$ cat src/rtl/alu_seq_pkg.sv
// Shared definitions for the sequential ALU: opcodes, flag bit positions and FSM states.
package alu_seq_pkg;

  localparam logic [5:0] OP_FRLD = 6'b000110;
  localparam logic [5:0] OP_ADD  = 6'b100000;
  localparam logic [5:0] OP_ADD2 = 6'b011101;
  localparam logic [5:0] OP_SUB  = 6'b100001;
  localparam logic [5:0] OP_MUL  = 6'b100010;
  localparam logic [5:0] OP_DIV  = 6'b100011;
  localparam logic [5:0] OP_MOD  = 6'b100101;
  localparam logic [5:0] OP_INC  = 6'b100100;
  localparam logic [5:0] OP_CMP  = 6'b010110;
  localparam logic [5:0] OP_AND  = 6'b010010;
  localparam logic [5:0] OP_OR   = 6'b010011;
  localparam logic [5:0] OP_XOR  = 6'b010100;
  localparam logic [5:0] OP_NOT  = 6'b010101;
  localparam logic [5:0] OP_SHF  = 6'b010000;

  localparam int unsigned FLAG_GT = 15;
  localparam int unsigned FLAG_LT = 14;
  localparam int unsigned FLAG_EQ = 13;
  localparam int unsigned FLAG_Z  = 12;
  localparam int unsigned FLAG_C  = 11;
  localparam int unsigned FLAG_OV = 10;
  localparam int unsigned FLAG_DZ = 9;
  localparam int unsigned FLAG_UF = 6;

  typedef enum logic [1:0] {StIdle, StExec, StDiv, StDone} alu_state_e;

  function automatic logic is_div_op(input logic [5:0] op);
    return (op == OP_DIV) || (op == OP_MOD);
  endfunction

endpackage

$ cat src/rtl/alu_seq_param_div.sv
// Restoring unsigned divider: one quotient bit per cycle, valid pulses WIDTH cycles after load.
module alu_div_iter #(
  parameter int unsigned WIDTH = 32
) (
  input  logic             wire_clock,
  input  logic             wire_reset,
  input  logic             load,
  input  logic [WIDTH-1:0] dividend,
  input  logic [WIDTH-1:0] divisor,
  output logic [WIDTH-1:0] quotient,
  output logic [WIDTH-1:0] remainder,
  output logic             valid
);

  localparam int unsigned CW = $clog2(WIDTH + 1);

  logic [WIDTH-1:0] quo_q, rem_q, dvs_q;
  logic [CW-1:0]    cnt_q;
  logic             run_q, valid_q;
  logic [WIDTH:0]   trial;
  logic             ge;
  logic [WIDTH-1:0] diff;

  // Partial remainder is always below the divisor, so the trial value fits in WIDTH+1 bits.
  assign trial = {rem_q, quo_q[WIDTH-1]};
  assign ge    = trial >= {1'b0, dvs_q};
  assign diff  = trial[WIDTH-1:0] - dvs_q;

  always_ff @(posedge wire_clock or posedge wire_reset) begin
    if (wire_reset) begin
      quo_q   <= '0;
      rem_q   <= '0;
      dvs_q   <= '0;
      cnt_q   <= '0;
      run_q   <= 1'b0;
      valid_q <= 1'b0;
    end else begin
      valid_q <= 1'b0;
      if (load) begin
        quo_q <= dividend;
        rem_q <= '0;
        dvs_q <= divisor;
        cnt_q <= CW'(WIDTH);
        run_q <= 1'b1;
      end else if (run_q) begin
        quo_q <= {quo_q[WIDTH-2:0], ge};
        rem_q <= ge ? diff : trial[WIDTH-1:0];
        cnt_q <= cnt_q - CW'(1);
        if (cnt_q == CW'(1)) begin
          run_q   <= 1'b0;
          valid_q <= 1'b1;
        end
      end
    end
  end

  assign quotient  = quo_q;
  assign remainder = rem_q;
  assign valid     = valid_q;

endmodule

$ cat src/rtl/alu_seq_param.sv
// Handshaked multi-cycle ALU: single-cycle execute for most ops, iterative divide for div/mod.
module alu_seq_param
  import alu_seq_pkg::*;
#(
  parameter int unsigned WIDTH = 32,
  parameter int unsigned SHW   = $clog2(WIDTH)
) (
  input  logic             wire_clock,
  input  logic             wire_reset,
  input  logic             start,
  input  logic [5:0]       op_code,
  input  logic [WIDTH-1:0] a,
  input  logic [WIDTH-1:0] b,
  input  logic             use_carry,
  input  logic [2:0]       shift_mode,
  input  logic             dec,
  input  logic [15:0]      fr_in,
  output logic [WIDTH-1:0] result,
  output logic [15:0]      fr_out,
  output logic             busy,
  output logic             done
);

  alu_state_e       state_q, state_d;
  logic [5:0]       op_q, op_d;
  logic [WIDTH-1:0] a_q, a_d, b_q, b_d, result_q, result_d;
  logic             uc_q, uc_d, dec_q, dec_d;
  logic [2:0]       sm_q, sm_d;
  logic [15:0]      fr_q, fr_d, fr_out_q, fr_out_d;
  logic             div_load, div_valid;
  logic [WIDTH-1:0] div_quo, div_rem;

  logic               cin;
  logic [WIDTH:0]     sum, a_cin;
  logic [2*WIDTH-1:0] prod;
  logic [SHW-1:0]     n;
  logic [SHW:0]       n_inv;
  logic [WIDTH-1:0]   rotl, rotr;

  assign cin   = uc_q & fr_q[FLAG_C];
  assign sum   = {1'b0, a_q} + {1'b0, b_q} + (WIDTH + 1)'(cin);
  assign a_cin = {1'b0, a_q} + (WIDTH + 1)'(cin);
  assign prod  = {{WIDTH{1'b0}}, a_q} * {{WIDTH{1'b0}}, b_q};
  assign n     = b_q[SHW-1:0];
  assign n_inv = (SHW + 1)'(WIDTH) - {1'b0, n};
  // A shift by WIDTH yields zero, so n=0 degenerates cleanly to a.
  assign rotl  = (a_q << n) | (a_q >> n_inv);
  assign rotr  = (a_q >> n) | (a_q << n_inv);

  alu_div_iter #(.WIDTH(WIDTH)) u_div (
    .wire_clock (wire_clock),
    .wire_reset (wire_reset),
    .load       (div_load),
    .dividend   (a),
    .divisor    (b),
    .quotient   (div_quo),
    .remainder  (div_rem),
    .valid      (div_valid)
  );

  always_comb begin
    state_d  = state_q;
    op_d     = op_q;
    a_d      = a_q;
    b_d      = b_q;
    uc_d     = uc_q;
    dec_d    = dec_q;
    sm_d     = sm_q;
    fr_d     = fr_q;
    result_d = result_q;
    fr_out_d = fr_out_q;
    div_load = 1'b0;
    unique case (state_q)
      StIdle: begin
        if (start) begin
          op_d  = op_code;
          a_d   = a;
          b_d   = b;
          uc_d  = use_carry;
          dec_d = dec;
          sm_d  = shift_mode;
          fr_d  = fr_in;
          if (is_div_op(op_code) && (b != '0)) begin
            div_load = 1'b1;
            state_d  = StDiv;
          end else begin
            state_d = StExec;
          end
        end
      end
      StExec: begin
        fr_out_d = fr_q;
        state_d  = StDone;
        case (op_q)
          OP_ADD, OP_ADD2: begin
            result_d         = sum[WIDTH-1:0];
            fr_out_d[FLAG_C] = sum[WIDTH];
            fr_out_d[FLAG_Z] = (sum[WIDTH-1:0] == '0);
          end
          OP_SUB: begin
            if ({1'b0, b_q} > a_cin) begin
              result_d          = '0;
              fr_out_d[FLAG_UF] = 1'b1;
              fr_out_d[FLAG_Z]  = 1'b1;
            end else begin
              result_d          = a_q - b_q + WIDTH'(cin);
              fr_out_d[FLAG_UF] = 1'b0;
              fr_out_d[FLAG_Z]  = ((a_q - b_q + WIDTH'(cin)) == '0);
            end
          end
          OP_MUL: begin
            result_d          = prod[WIDTH-1:0];
            fr_out_d[FLAG_OV] = (prod[2*WIDTH-1:WIDTH] != '0);
            fr_out_d[FLAG_Z]  = (prod[WIDTH-1:0] == '0);
          end
          OP_DIV, OP_MOD: fr_out_d[FLAG_DZ] = 1'b1;  // only reached with b == 0
          OP_INC: result_d = dec_q ? a_q - WIDTH'(1) : a_q + WIDTH'(1);
          OP_CMP: begin
            if (a_q > b_q)      fr_out_d[15:13] = 3'b100;
            else if (a_q < b_q) fr_out_d[15:13] = 3'b010;
            else                fr_out_d[15:13] = 3'b001;
          end
          OP_AND: begin
            result_d         = a_q & b_q;
            fr_out_d[FLAG_Z] = ((a_q & b_q) == '0);
          end
          OP_OR: begin
            result_d         = a_q | b_q;
            fr_out_d[FLAG_Z] = ((a_q | b_q) == '0);
          end
          OP_XOR: begin
            result_d         = a_q ^ b_q;
            fr_out_d[FLAG_Z] = ((a_q ^ b_q) == '0);
          end
          OP_NOT: begin
            result_d         = ~a_q;
            fr_out_d[FLAG_Z] = (~a_q == '0);
          end
          OP_SHF: begin
            unique case (sm_q)
              3'b000, 3'b001: result_d = a_q << n;
              3'b010, 3'b011: result_d = a_q >> n;
              3'b100, 3'b101: result_d = rotl;
              3'b110, 3'b111: result_d = rotr;
              default:        result_d = a_q;
            endcase
          end
          default: ;
        endcase
      end
      StDiv: begin
        if (div_valid) begin
          result_d          = (op_q == OP_DIV) ? div_quo : div_rem;
          fr_out_d          = fr_q;
          fr_out_d[FLAG_DZ] = 1'b0;
          fr_out_d[FLAG_Z]  = (((op_q == OP_DIV) ? div_quo : div_rem) == '0);
          state_d           = StDone;
        end
      end
      StDone:  state_d = StIdle;
      default: state_d = StIdle;
    endcase
  end

  always_ff @(posedge wire_clock or posedge wire_reset) begin
    if (wire_reset) begin
      state_q  <= StIdle;
      op_q     <= '0;
      a_q      <= '0;
      b_q      <= '0;
      uc_q     <= 1'b0;
      dec_q    <= 1'b0;
      sm_q     <= '0;
      fr_q     <= '0;
      result_q <= '0;
      fr_out_q <= '0;
    end else begin
      state_q  <= state_d;
      op_q     <= op_d;
      a_q      <= a_d;
      b_q      <= b_d;
      uc_q     <= uc_d;
      dec_q    <= dec_d;
      sm_q     <= sm_d;
      fr_q     <= fr_d;
      result_q <= result_d;
      fr_out_q <= fr_out_d;
    end
  end

  assign result = result_q;
  assign fr_out = fr_out_q;
  assign busy   = (state_q != StIdle);
  assign done   = (state_q == StDone);

endmodule

$ cat config.mk
export PLATFORM = ihp-sg13g2
export DESIGN_NAME = alu_seq_param
export DESIGN_NICKNAME = d
export VERILOG_FILES = /design/src/rtl/alu_seq_pkg.sv /design/src/rtl/alu_seq_param_div.sv /design/src/rtl/alu_seq_param.sv
export SDC_FILE = /design/constraint.sdc
export NUM_CORES = 2
export LEC_CHECK = 0
export BUFFER_PORTS_ARGS = -buffer_cell sg13g2_buf_2
export CAP_MARGIN = 20
export CORE_UTILIZATION = 25
export DETAILED_ROUTE_END_ITERATION = 16
export GPL_ROUTABILITY_DRIVEN = 1
export PLACE_DENSITY = 0.39
export SKIP_CTS_REPAIR_TIMING = 1
export SYNTH_ARGS = -nofsm -noshare
export SYNTH_HDL_FRONTEND = slang
export SYNTH_HIERARCHICAL = 1
export SYNTH_SLANG_ARGS = --single-unit
export TNS_END_PERCENT = 10
$ cat constraint.sdc
create_clock -name wire_clock -period 7.9 [get_ports wire_clock]
set_input_delay 1.185 -clock wire_clock [delete_from_list [all_inputs] [get_ports wire_clock]]
set_output_delay 1.185 -clock wire_clock [all_outputs]
set_load 0.02 [all_outputs]
==> metrics list <==
* CTS sink count: 244
* Unrepaired setup endpoints after global routing: true
- Initial antenna violation count: 13
- Of the cells placed in the final design, the portion with a size suffix greater than 1 is 0.0377.
- In this run the cell area of the synthesized design comes to 0.141 sq mm.
- Number of buffers added on ports: approximately 140
- Cell with the largest stage delay on the worst path: dfrbpq_1
* # H-tree levels: 3
* Die width: 785 um
- Routed WL per cell: 37.5 um
- Slew at the pin with the worst max-slew slack: 0.877 ns
* Global-route wire length before repair: between 600000 and 700000 um
- Number of distinct library cells after synthesis: slightly above 40
- Post-place instance area: roughly 0.13 sq mm
* Register bit total from synthesis: approximately 240
- Area share of the largest cell type after synthesis: 0.168
- The most numerous cell type found on the critical path is o21ai_1.
* Largest net degree at the start of global routing: 9
* Delay of the slowest critical-path stage: between 0.2 and 0.3 ns
- Clock tree from TritonCTS: built
* Max frequency: approximately 0.14 GHz
- Ports: around 140
- After detailed routing, the total wire length is ~470000 um.
- Number of buffers on the longest clock path: 3
* Mapped Nets: 12800
- Max Slew Vio Count: 0
- Final non-filler cell total: around 13000
- Worst Skew: 0.0188 ns
* All-layer global routing usage: 0.0940
- Worst-skew pair later-pin latency: ~0.29 ns
* Largest cells by area after synthesis: xnor2_1 17%, nand2_1 10%, dfrbpq_1 8.5%
* Count of TritonRoute iterations in the first routing pass: 5
- Pins over their fanout limit: 1
- Synthesis handed over a netlist of 12700 instances.
- For the final routed database, the setup TNS stands at 0 ns.
- STA puts the critical path data arrival time at about 7.5 ns.
- Finish-stage setup viols: 0
* Detailed placer's ending HPWL: between 400000 and 500000 um
- Critical Path RT: between 8 and 9 ns
* Hold Fails Final Rpt: 0
- In the synthesized netlist the dominant register cell turns out to be dfrbpq_1.
- # rows: approximately 200
- Dominant cell type by area after synthesis: xnor2_1
- Headroom to the max-slew limit came out at 0.650.
- Final weighted congestion in routability-driven placement: just under 0.6
- Number of vias per cell after detailed routing: between 6 and 7
* Yosys synthesis warning count: 4
* Worst setup EP type: flop
- Area of the placeable core: 0.561 sq mm
* Die Y: between 700 and 800 um
* Drt initial violations: 5785
- Status: finished, violations left
- Number of CTS-inserted buffers: 40
- The worst hold path belongs to the class reg -> reg.
- After global routing the overflow that remains totals 0.
- Root cell of the clock tree: buf_16
- Summing all non-filler instances in the final layout gives an area of roughly 0.14 sq mm.
- Failing checks: max-fanout violations
- Die Area: around 0.62 sq mm
* Share of the cycle needed by the critical path after routing: 0.935
* Sequential area share after synthesis: 0.0850
* Number of tap cells inserted: 0
* Maximum Capacitance Violations: 0
- In this run the worst path has a maximum fanout of 8.
- After clock tree synthesis, the clock-pin slew on the worst setup and hold paths is ~0.040 ns.
- After layout, the minimum clock period comes to around 7.4 ns.
* Worst Slack Setup Final: roughly 0.52 ns
- Placed Instances: between 10000 and 15000
- Initial core utilization: 0.251
- Category of the most critical setup path: reg -> reg
* Antenna viol nets, final: 0
- Via count of the first global-routing pass: 81800
* P&R area growth vs syn: -2.61%
- In this run the mean area of a mapped cell was between 10 and 15 sq um.
- Number of DRC violations after detailed routing: 0
- Startpoint Class: flop
* Vias post-DR: around 85000
- In the final design database the tool counted around 13000 nets.
- Setup WS pre-CTS: -0.0897 ns
[cell usage in the layout (no fill, tap or decap), types with 41 or more instances in the layout]
master,Yosys,routed
nor3_1,216,215
nand3_1,246,246
buf_2,246,296
buf_1,962,1048
nand2b_1,285,285
nor2b_1,173,173
a22oi_1,371,371
buf_16,18,41
xnor2_1,1628,1628
nor2_1,952,952
o21ai_1,1311,1311
xor2_1,488,488
nand2_1,1948,1946
or3_1,57,57
dfrbpq_1,244,234
a221oi_1,176,176
inv_1,285,285
and2_1,349,349
or2_1,249,249
nand3b_1,54,54
mux2_1,288,288
nand4_1,273,273
nor4_1,114,109
a21oi_1,927,925
and3_1,65,65
a21o_1,277,277
[cell families after synthesis]
| logic type | count (synthesis) | share of synthesized area |
|---|---|---|
| and+or+nand+nor | 5073 | 0.303 |
| AOI/OAI and AO/OA | 3078 | 0.218 |
| xor gates and xnor gates | 2116 | 0.218 |
| buffers and inverters | 1881 | 0.133 |
| muxes | 310 | 0.0430 |
| DFF | 244 | 0.0850 |
[through the flow]
stage | hold slack, ns | util
2_1_floorplan | 0.284 | -
3_3_place_gp | 0.279 | 0.239
3_5_place_dp | 0.278 | 0.239
4_1_cts | 0.299 | 0.242
5_1_grt | 0.317 | 0.244
6_report | 0.296 | 0.244
[final timing paths]
kind	startpoint	to	slack, ns	cells after the start
max	b_q[2]	fr_out[10]	0.52	39
min	fr_out[15]	fr_out[15]	0.30	2
max reg2reg	b_q[2]	fr_out[10]	0.52	39
min reg2reg	fr_out[15]	fr_out[15]	0.30	2
max in group asynchronous	wire_reset	u_div/remainder[7]	5.34	7
min in group asynchronous	wire_reset	u_div/quotient[23]	1.26	2
[registers in the layout, indices dropped and copies added, names as in the netlist]
name / flops
a_q: 32
b_q: 32
result: 32
u_div/dvs_q: 32
u_div/quotient: 32
u_div/remainder: 32
fr_out: 16
fr_q: 16
op_q: 6
u_div/cnt_q: 6
sm_q: 2
state_q: 2
dec_q: 1
u_div/run_q: 1
u_div/valid: 1
uc_q: 1
[metal layers]
metal,GRT usage,routed length (um),up-vias,part of all wire
Metal1,-,-,42100,-
Metal2,0.210,222000,39900,0.47
Metal3,0.162,221000,2411,0.47
Metal4,0.00635,25100,99,0.053
Metal5,0.00161,2720,-,0.0058
[worst max-delay path, delay by kind of cell, from the launching register on]
kind / cells / cell delay (ns)
flops: 1 / 0.26
compound gates: 17 / 3.04
xor+xnor: 8 / 1.44
buf+inv: 5 / 0.89
simple gates: 9 / 1.59
[area by class of cell]
| type | count | area [sq um] |
|---|---|---|
| fill | 40800 | 424000 |
| multi-input combinational | 10600 | 110000 |
| sequential | 244 | 12000 |
| timing repair buffer | 1405 | 11500 |
| clock buffer | 41 | 1860 |
| inverter | 287 | 1570 |
| antenna | 5 | 27.2 |
| clock inverter | 1 | 10.9 |
[synthesized netlist by cell type, types with 173 or more instances]
cell,instances
nand3_1,246
dfrbpq_1,244
buf_8,194
a21o_1,277
nand4_1,273
nor2_1,952
nor3_1,216
a221oi_1,176
xor2_1,488
and2_1,349
a21oi_1,927
buf_2,246
o21ai_1,1311
a22oi_1,371
buf_1,962
xnor2_1,1628
or2_1,249
nand2b_1,285
mux2_1,288
nand2_1,1948
nor2b_1,173
buf_4,174
inv_1,285
Power is not shown: default switching activity piles up to over one toggle a cycle in this logic, so the estimate is an artifact.
